**config.mk**
```make
export PLATFORM = asap7
export DESIGN_NAME = muldiv_unit
export DESIGN_NICKNAME = d
export VERILOG_FILES = /design/src/rtl/muldiv_unit.sv
export SDC_FILE = /design/constraint.sdc
export NUM_CORES = 1
export LEC_CHECK = 0
export BUFFER_PORTS_ARGS = -buffer_cell BUFx2_ASAP7_75t_R
export CAP_MARGIN = 20
export CELL_PAD_IN_SITES_DETAIL_PLACEMENT = 1
export CELL_PAD_IN_SITES_GLOBAL_PLACEMENT = 1
export CORE_ASPECT_RATIO = 0.6
export CORE_UTILIZATION = 49
export CORNER = TC
export DETAILED_ROUTE_END_ITERATION = 7
export MAX_ROUTING_LAYER = M5
export PLACE_DENSITY_LB_ADDON = 0.1
export SETUP_SLACK_MARGIN = 2.0
export SLEW_MARGIN = 5
export SYNTH_ARGS = -nofsm -noshare
export SYNTH_HDL_FRONTEND = slang
export SYNTH_SLANG_ARGS = --single-unit
```
**constraint.sdc**
```tcl
# times in ps, capacitances in fF
create_clock -name clk -period 760 [get_ports clk]
set_clock_uncertainty 20 [all_clocks]
set_input_delay 38 -clock clk [delete_from_list [all_inputs] [get_ports clk]]
set_output_delay 38 -clock clk [all_outputs]
set_load 2 [all_outputs]
```
**src/rtl/muldiv_unit.sv**
```systemverilog
// muldiv_unit: iterative multiply/divide unit with private HI/LO registers.
// MULT/MULTU use WIDTH shift-add steps; DIV/DIVU use WIDTH restoring
// shift-subtract steps on operand magnitudes, with the sign fix applied in a
// final cycle. MTHI/MTLO write HI/LO in one cycle.
//
// Handshake: start is sampled only while the FSM is in IDLE; busy is high
// from the edge that accepts a mul/div until the edge that writes hi/lo, and
// done pulses for exactly the one cycle in which hi/lo hold a new result.
//
// Optional feature: define MULDIV_CANCEL_EN to add the cancel port, which
// aborts an in-flight mul/div without touching hi/lo.
module muldiv_unit #(
   parameter int WIDTH = 32
) (
   input  logic             clk,
   input  logic             rst_n,
   input  logic             start,
   input  logic [2:0]       op,
   input  logic [WIDTH-1:0] x,
   input  logic [WIDTH-1:0] y,
`ifdef MULDIV_CANCEL_EN
   input  logic             cancel,
`endif
   output logic             busy,
   output logic             done,
   output logic [WIDTH-1:0] hi,
   output logic [WIDTH-1:0] lo,
   output logic [1:0]       dbg_state
);

   localparam int CW = $clog2(WIDTH + 1);

   typedef enum logic [1:0] {
      S_IDLE = 2'd0,
      S_CALC = 2'd1,
      S_FIX  = 2'd2
   } state_t;

   state_t              r_state;
   logic                r_busy;
   logic                r_done;
   logic [WIDTH-1:0]    r_hi;
   logic [WIDTH-1:0]    r_lo;
   logic [WIDTH-1:0]    r_x;       // raw dividend, returned in HI on divide by zero
   logic [WIDTH-1:0]    r_b;       // multiplicand / divisor magnitude
   logic [2*WIDTH:0]    r_acc;     // mul: {partial(W+1), multiplier}; div: {rem(W+1), quotient}
   logic [CW-1:0]       r_count;
   logic                r_is_div;
   logic                r_neg_q;   // product / quotient must be negated
   logic                r_neg_r;   // remainder must be negated (dividend sign)
   logic                r_dz;      // divisor was zero

   logic                w_cancel;
   logic                w_signed;
   logic                w_x_neg;
   logic                w_y_neg;
   logic [WIDTH-1:0]    w_x_mag;
   logic [WIDTH-1:0]    w_y_mag;
   logic [WIDTH:0]      w_mul_sum;
   logic [2*WIDTH:0]    w_mul_next;
   logic [2*WIDTH:0]    w_div_sh;
   logic [WIDTH:0]      w_div_sub;
   logic [2*WIDTH:0]    w_div_next;
   logic [2*WIDTH-1:0]  w_prod;
   logic [2*WIDTH-1:0]  w_prod_fix;
   logic [WIDTH-1:0]    w_quo_fix;
   logic [WIDTH-1:0]    w_rem_fix;

`ifdef MULDIV_CANCEL_EN
   assign w_cancel = cancel;
`else
   assign w_cancel = 1'b0;
`endif

   // Operand conditioning: signed ops work on magnitudes, signs kept aside.
   assign w_signed = (op == 3'd0) || (op == 3'd2);
   assign w_x_neg  = w_signed & x[WIDTH-1];
   assign w_y_neg  = w_signed & y[WIDTH-1];
   assign w_x_mag  = w_x_neg ? (-x) : x;
   assign w_y_mag  = w_y_neg ? (-y) : y;

   // Shift-add step: add multiplicand when the current multiplier bit is set,
   // then shift the whole accumulator right by one.
   assign w_mul_sum  = r_acc[2*WIDTH:WIDTH] + (r_acc[0] ? {1'b0, r_b} : {(WIDTH+1){1'b0}});
   assign w_mul_next = {1'b0, w_mul_sum, r_acc[WIDTH-1:1]};

   // Restoring divide step: shift in the next dividend bit, try the subtract,
   // keep it only if it did not borrow.
   assign w_div_sh   = {r_acc[2*WIDTH-1:0], 1'b0};
   assign w_div_sub  = w_div_sh[2*WIDTH:WIDTH] - {1'b0, r_b};
   assign w_div_next = w_div_sub[WIDTH] ? w_div_sh
                                        : {w_div_sub, w_div_sh[WIDTH-1:1], 1'b1};

   // Sign fix applied to the finished magnitudes.
   assign w_prod     = r_acc[2*WIDTH-1:0];
   assign w_prod_fix = r_neg_q ? (-w_prod) : w_prod;
   assign w_quo_fix  = r_neg_q ? (-r_acc[WIDTH-1:0]) : r_acc[WIDTH-1:0];
   assign w_rem_fix  = r_neg_r ? (-r_acc[2*WIDTH-1:WIDTH]) : r_acc[2*WIDTH-1:WIDTH];

   // Control FSM, datapath registers and HI/LO in one registered process.
   always_ff @(posedge clk) begin
      if (!rst_n) begin
         r_state  <= S_IDLE;
         r_busy   <= 1'b0;
         r_done   <= 1'b0;
         r_hi     <= '0;
         r_lo     <= '0;
         r_x      <= '0;
         r_b      <= '0;
         r_acc    <= '0;
         r_count  <= '0;
         r_is_div <= 1'b0;
         r_neg_q  <= 1'b0;
         r_neg_r  <= 1'b0;
         r_dz     <= 1'b0;
      end else begin
         r_done <= 1'b0;
         case (r_state)
            S_IDLE: begin
               if (start) begin
                  case (op)
                     3'd0, 3'd1, 3'd2, 3'd3: begin
                        r_state  <= S_CALC;
                        r_busy   <= 1'b1;
                        r_count  <= '0;
                        r_is_div <= op[1];
                        r_x      <= x;
                        r_b      <= w_y_mag;
                        r_acc    <= {{(WIDTH+1){1'b0}}, w_x_mag};
                        r_neg_q  <= w_x_neg ^ w_y_neg;
                        r_neg_r  <= w_x_neg;
                        r_dz     <= (y == '0);
                     end
                     3'd4: begin
                        r_hi   <= x;
                        r_done <= 1'b1;
                     end
                     3'd5: begin
                        r_lo   <= x;
                        r_done <= 1'b1;
                     end
                     default: ;
                  endcase
               end
            end
            S_CALC: begin
               if (w_cancel) begin
                  r_state <= S_IDLE;
                  r_busy  <= 1'b0;
               end else begin
                  r_acc   <= r_is_div ? w_div_next : w_mul_next;
                  r_count <= r_count + CW'(1);
                  if (r_count == CW'(WIDTH - 1)) r_state <= S_FIX;
               end
            end
            S_FIX: begin
               r_state <= S_IDLE;
               r_busy  <= 1'b0;
               if (!w_cancel) begin
                  r_done <= 1'b1;
                  if (!r_is_div) begin
                     r_hi <= w_prod_fix[2*WIDTH-1:WIDTH];
                     r_lo <= w_prod_fix[WIDTH-1:0];
                  end else if (r_dz) begin
                     r_hi <= r_x;
                     r_lo <= '1;
                  end else begin
                     r_hi <= w_rem_fix;
                     r_lo <= w_quo_fix;
                  end
               end
            end
            default: begin
               r_state <= S_IDLE;
               r_busy  <= 1'b0;
            end
         endcase
      end
   end

   assign busy      = r_busy;
   assign done      = r_done;
   assign hi        = r_hi;
   assign lo        = r_lo;
   assign dbg_state = r_state;

endmodule
```
## Word level (Yosys, flattened, before mapping)

Index checks and enable logic that the tools add are counted.

- Flip-flop bits (word level): 207
- Bits in latches: 0
- RAM bits: 0
- Bits in read-only memories: 0
- Input port bits: 70
- Output and inout port bits: 68
- Logic and storage cells: 86
- Memories kept: 0

- $add $sub $neg: 8
- $mul: 0
- Divide/modulo/power cells: 0
- $lt $le $gt $ge: 0
- Equal/unequal tests: 13
- Shift-type cells: 0
- Multiplexer cells: 34
- Bitwise gates (word level): 4
- Reduce and logical (&&, ||, !) cells: 14

Operator list:

| operator | count |
|---|---|
| 2-to-1 mux 32 bit | 13 |
| 2-to-1 mux 65 bit | 4 |
| case mux 65 bit (2 select lines) | 1 |
| negation 32 bit | 4 |
| case mux 32 bit (2 select lines) | 2 |
| 2-to-1 mux 64 bit | 1 |
| negation 64 bit | 1 |
| adder 33 x 32 -> 33 bit | 1 |
| subtractor 33 x 32 -> 33 bit | 1 |
| zero test 32 bit | 1 |
| AND reduction 3 bit | 6 |
| 2-to-1 mux 6 bit | 2 |
| case mux 6 bit (2 select lines) | 1 |
| adder 6 x 1 -> 6 bit, second input constant | 1 |
| == test 3 x 2 -> 1 bit, second input constant | 2 |
| == test 3 bit, second input constant | 2 |
| == test 6 x 5 -> 1 bit, second input constant | 1 |
| 2-to-1 mux 2 bit | 3 |
| inequality test 2 x 1 -> 1 bit, second input constant | 3 |
| 2-to-1 mux 1 bit | 4 |
| inequality test 2 bit, second input constant | 2 |
| case mux 1 bit (2 select lines) | 2 |
| case mux 2 bit (2 select lines) | 1 |
| nonzero test 2 bit | 2 |
| 11 further kinds | 12 |

## Depth between registers and ports, before layout

- Depth after elaboration: 7
- Depth in mapped cells: 16
- Gate-level depth less buffers: 12

## Worst setup path after synthesis

OpenSTA, ideal clock, no wires.

- Path kind: reg-to-reg
- Start: register r_acc[0]
- End: register r_acc[49]
- Setup time: 6.3 ps
- Data arrival time: 563.3 ps
- Data required time: 733.7 ps
- Slack: 170.4 ps
- Stages on the path, launching flop included: 17
- Buffers on the path: 5
- Clock period less this slack: 589.6 ps
- Cell sequence: DFFHQNx1 -> BUFx2 -> BUFx2 -> BUFx2 -> BUFx2 -> BUFx2 -> OR2x2 -> FAx1 -> AND2x2 -> MAJx2 -> AO22x1 -> AOI21x1 -> OA21x2 -> OA22x2 -> XNOR2x2 -> AO32x1 -> OR3x1

- Longest elaborated chain between the ends: 4

RTL lines:

| item | line | text |
|---|---|---|
| start: declaration | 46 | `logic [2*WIDTH:0] r_acc;` |
| start signal: assignment | 129 | `r_acc <= {{(WIDTH+1){1'b0}}, w_x_mag};` |
| start signal: assignment | 151 | `r_acc <= r_is_div ? w_div_next : w_mul_next;` |
| 2-to-1 mux 32 bit | 84 | `assign w_mul_sum = r_acc[2*WIDTH:WIDTH] + (r_acc[0] ? {1'b0, r_b} : {(WIDTH+1){1'b0}});` |
| adder 33 x 32 -> 33 bit | 84 |  |
| 2-to-1 mux 65 bit | 151 |  |
| case mux 65 bit (2 select lines) | 118 | `case (r_state)` |

Every way passes these cells.
A chain may end at the register's enable or synchronous reset.

## Worst setup path after layout

- Start: register r_acc[46]
- End: register r_acc[33]

- Longest elaborated chain between the ends: 4

RTL lines:

| item | line | text |
|---|---|---|
| subtractor 33 x 32 -> 33 bit | 90 | `assign w_div_sub = w_div_sh[2*WIDTH:WIDTH] - {1'b0, r_b};` |
| 2-to-1 mux 65 bit | 91 | `assign w_div_next = w_div_sub[WIDTH] ? w_div_sh` |
| 2-to-1 mux 65 bit | 151 |  |
| case mux 65 bit (2 select lines) | 118 |  |

Every way passes these cells.

==> flow_results.org <==
** Placement
- The congestion estimate from routability-driven global placement came to 0.7181.
- Worst setup slack after placement :: 155.3 ps
- Number of instances in the placed design :: 2638
- Final HPWL DP :: 7257 microns
- The count of buffers added on input and output ports is 137.

** Final layout
- In the final layout, the share of cells above drive strength 1 is 0.4562.
- Number of filler instances in the final layout :: 4238
- For this run, the number of standard cells in the final layout without fillers is 2790.
- The number of antenna diodes in the final layout is 0.
- After the last flow step, the layout net total stands at 2681.
- Post-synthesis to final-layout area growth :: 6.165%

** Synthesis
- The compound-gate portion of the synthesized area came to 0.3150.
- Of the total synthesized cell area, the portion taken by XOR and XNOR cells is 0.1490.
- Prevailing post-synth register cell :: DFFHQNx1_ASAP7_75t_R
- Of the total synthesized cell area, the portion taken by full adders, half adders and majority gates is 0.01477.
- The cell count after synthesis came out at 2508.
- The number of nets in the synthesized netlist is 2580.
- After synthesis the cells add up to 294.2 sq um.
- After synthesis, the largest family of logic cells by area is compound AO/OA/AOI/OAI gates.
- Number of library cell types mapped by synthesis :: 40
- Each instance of the synthesized netlist takes up on average 0.1173 sq um.
- The share of the Yosys chip area taken by registers is 0.2052.
- Number of warnings reported in the yosys synthesis log :: 1
- Area share of and/or/nand/nor cells after synthesis :: 0.2365
- Total of flip-flops plus latches after synthesis :: 207
- Post-synth ARST share :: 0

** Die
- Chip Height :: 20.98 microns
- The die covers 705.6 sq um.
- For this configuration, the core starts out at a cell density of 0.4999.
- The region available for standard cell placement spans 588.5 sq um.
- The floorplan step set the die width to 33.63 microns.
- 138 I/O pins were placed.
- Site row count :: 69

** Worst setup path
- Grouping stages by cell kind, the critical path spends the most delay in simple AND/OR/NAND/NOR gates.
- Critical path launch point type :: flip-flop
- Required time reported for the critical path endpoint :: 817 ps
- The startpoint identified for the worst register-to-register timing path is r_acc[46]$_SDFFE_PN0P_.
- Together, buffers and inverters on the worst path number 2.
- Tracing the worst setup path back leads to its startpoint at r_acc[46]$_SDFFE_PN0P_.
- Cell breakdown of the critical path :: INVx1 -> OA211x2 -> AO21x1 -> OR2x2 -> NAND2x1 -> AND5x1 -> NOR3x1 -> BUFx3 -> AND2x2 -> AO21x1 -> AO222x2
- The endpoint identified for the worst register-to-register timing path is r_acc[33]$_SDFFE_PN0P_.
- Data arrival at the endpoint of the critical path :: 682 ps
- Of all nets on the critical path, the largest fanout is 23.
- Cell repeated most along the worst path :: AO21x1_ASAP7_75t_R
- Measured in cells, the most critical reg-to-reg path has a length of 11.
- CP peak stage delay :: 111 ps
- Capturing element of the worst setup path :: r_acc[33]$_SDFFE_PN0P_
- Slowest stage cell on the critical path :: DFFHQNx1_ASAP7_75t_R
- The worst setup path is captured at a flip-flop.
- Worst reg-to-reg setup slack :: 135 ps
- The critical path in this run is classified as flip-flop to flip-flop.
- The critical path crosses 11 cells after its start point.

** Timing
- Summed over all failing endpoints, the final setup total negative slack is 0 ps.
- For this run, the top clock speed supported by timing is 1.600 GHz.
- Setup repair after global routing left no endpoint under its margin.
- In this run the tightest slew margin relative to its limit is 0.2575.
- Setup violations remaining at the end of the flow were counted as 0.
- Number of slew-limit violations in the final report :: 0
- Final critical-path setup slack :: 135.0 ps
- The total count of hold-check failures in the final report is 0.
- Counting I/O delays and the setup requirement, the final critical path takes 625.0 ps.
- Final clock period utilization by the worst path :: 0.8223
- Tightest hold margin :: 3.867 ps
- Pin slew with the least headroom to its limit :: 237.6 ps

** Clock network
- Clock insertion delay at the later pin of the skew report :: 87 ps
- CTS H-tree depth :: 1
- TritonCTS Buffers :: 14
- # clock sinks :: 207
- CTS placed an instance of BUFx8_ASAP7_75t_R at the clock tree root.
- Clock Pin Slew Worst Setup and Hold Paths :: 17 ps
- TritonCTS clock tree :: done
- Number of setup buffers added after CTS :: 0
- The longest clock path from root to sink contains 3 buffers.

** Global routing
- Number of global-route vias before repair :: 22350
- Largest net degree at the start of global routing :: 103
- The first global-routing pass estimated 14010 microns of wire.
- In the global route stage, overall resource usage came out at 0.2094.
- Summed over all layers, the global routing overflow is 0.

** Route
- For this run, design rule violations remaining after detail routing come to 0.
- Wire per inst :: 3.506 microns
- Detail Route Antenna Nets :: 0
- For this block, wires on M2 add up to 3853 microns.
- Vias per cell :: 9.285
- The first routing iteration left 753 violations.
- First-pass iteration count of the detailed router :: 5
- Uppermost routed layer :: M5
- WL M4 :: 1739 microns
- Total vias in the final route :: 25910
- Wire segments on M3 add up to 4018 microns in the final route.
- After detailed routing, the total wire length is 9783 microns.

** Power
- Power after layout :: 0.001627 W
- VDD sags by at most 2083 uV.
- For this design the static power due to leakage is 308.5 nW.
- Total power per unit cell area :: 5210 mW/mm^2

** Run
- The tool flagged a number of max-cap violations equal to 0.

** Outcome
- Run status :: completed

** Hold path
- The tightest min-delay check is of the input pin to flip-flop type.
## where the power goes
group / internal, W / switching, W / total (W)
combinational: 0.000440 / 0.000446 / 0.000886
sequential: 0.000389 / 0.0000792 / 0.000468
clock: 0.000141 / 0.000132 / 0.000273
## worst min path at each step
stage               cells after the start                    from                endpoint
global placement                        1  r_acc[64]$_SDFFE_PN0P_  r_acc[64]$_SDFFE_PN0P_
floorplan                               2                   y[27]    r_b[27]$_SDFFE_PN0P_
global route                            4                    y[6]     r_b[6]$_SDFFE_PN0P_
finish                                  4                    y[0]     r_b[0]$_SDFFE_PN0P_
detailed placement                      1  r_acc[64]$_SDFFE_PN0P_  r_acc[64]$_SDFFE_PN0P_
CTS                                     4                   x[19]     lo[19]$_SDFFE_PN0P_
## through the flow
step / area [sq um] / utilization
floorplan: 294.2 / -
global placement: 296.8 / 0.5044
detailed placement: 296.8 / 0.5044
CTS: 311.4 / 0.5292
global route: 312.3 / 0.5307
finish: 312.3 / 0.5307
## final cells by class
cell class	instances	area [sq um]	area share
multi-input combinational	1908	210.4	0.6737
sequential	207	60.43	0.1935
timing repair buffer	296	23.01	0.07367
inverter	182	8.004	0.02563
clock buffer	22	5.147	0.01648
tap	173	5.045	0.01615
clock inverter	2	0.2624	0.0008403
## logic make-up (layout without fill, tap and decap cells)
family                   after synthesis  in the layout
buffers and inverters                393            502
AND/OR/NAND/NOR                      767            767
AO/OA/AOI/OAI                        836            836
adder cells (fa/ha/maj)               32             32
flip-flops                           207            207
XOR/XNOR                             273            273
## what timing repair did
action | 4_1_cts | 5_1_grt
hold buffers | 126 | 0
gates resized for setup | 0 | 0
endpoints found under the hold margin | 103 | 0
## Yosys cell counts (7+ instances only)
| library cell | instances | area (sq um) |
|---|---|---|
| AND2x2_ASAP7_75t_R | 132 | 11.55 |
| AND3x1_ASAP7_75t_R | 104 | 9.098 |
| AND4x1_ASAP7_75t_R | 41 | 4.184 |
| AND5x1_ASAP7_75t_R | 20 | 2.333 |
| AO21x1_ASAP7_75t_R | 254 | 22.22 |
| AO221x1_ASAP7_75t_R | 34 | 4.957 |
| AO222x2_ASAP7_75t_R | 7 | 1.225 |
| AO22x1_ASAP7_75t_R | 26 | 3.412 |
| AO32x1_ASAP7_75t_R | 42 | 4.899 |
| AOI211x1_ASAP7_75t_R | 13 | 2.274 |
| AOI21x1_ASAP7_75t_R | 40 | 4.666 |
| BUFx2_ASAP7_75t_R | 209 | 15.24 |
| DFFHQNx1_ASAP7_75t_R | 207 | 60.36 |
| INVx1_ASAP7_75t_R | 180 | 7.873 |
| MAJx2_ASAP7_75t_R | 30 | 3.937 |
| NAND2x1_ASAP7_75t_R | 158 | 13.82 |
| NOR2x1_ASAP7_75t_R | 83 | 7.261 |
| OA211x2_ASAP7_75t_R | 172 | 20.06 |
| OA21x2_ASAP7_75t_R | 150 | 15.31 |
| OA22x2_ASAP7_75t_R | 15 | 2.187 |
| OAI21x1_ASAP7_75t_R | 52 | 6.065 |
| OAI22x1_ASAP7_75t_R | 15 | 2.187 |
| OR2x2_ASAP7_75t_R | 81 | 7.086 |
| OR3x1_ASAP7_75t_R | 102 | 8.923 |
| OR4x1_ASAP7_75t_R | 24 | 2.449 |
| OR5x1_ASAP7_75t_R | 15 | 1.750 |
| XNOR2x2_ASAP7_75t_R | 227 | 36.41 |
| XOR2x2_ASAP7_75t_R | 43 | 6.896 |
## metal layers
metal | vias to the layer above | global-route usage
M2 | 14500 | 0.4095
M7 | - | -
M1 | 9081 | -
M6 | 0 | -
M5 | 0 | 0.01595
M3 | 2107 | 0.2765
M4 | 222 | 0.08781
## flip-flops by register name, indices dropped and copies added, names as in the netlist, 2 cells and up
| register | cells |
|---|---|
| r_b | 32 |
| hi | 32 |
| dbg_state | 2 |
| lo | 32 |
| r_x | 32 |
| r_acc | 65 |
| r_count | 6 |
## cell usage in the layout, fill, tap and decap left out, drive strengths merged, types with 42 or more instances in the layout
| cell | synthesis | routed |
|---|---|---|
| AND2 | 132 | 132 |
| AND3 | 104 | 104 |
| AO21 | 254 | 254 |
| AO32 | 42 | 42 |
| BUF | 211 | 318 |
| DFFHQN | 207 | 207 |
| INV | 182 | 184 |
| NAND2 | 158 | 158 |
| NOR2 | 83 | 83 |
| OA21 | 150 | 150 |
| OA211 | 172 | 172 |
| OAI21 | 52 | 52 |
| OR2 | 81 | 81 |
| OR3 | 102 | 102 |
| XNOR2 | 230 | 230 |
| XOR2 | 43 | 43 |
## worst reg2reg max path, delay by kind of cell (launching register included)
family | cells | stage delay, ps
flip-flops | 1 | 111
AO/OA/AOI/OAI | 4 | 146
buffers and inverters | 2 | 130
AND/OR/NAND/NOR | 5 | 211
Power figures use the tool's default switching activity.
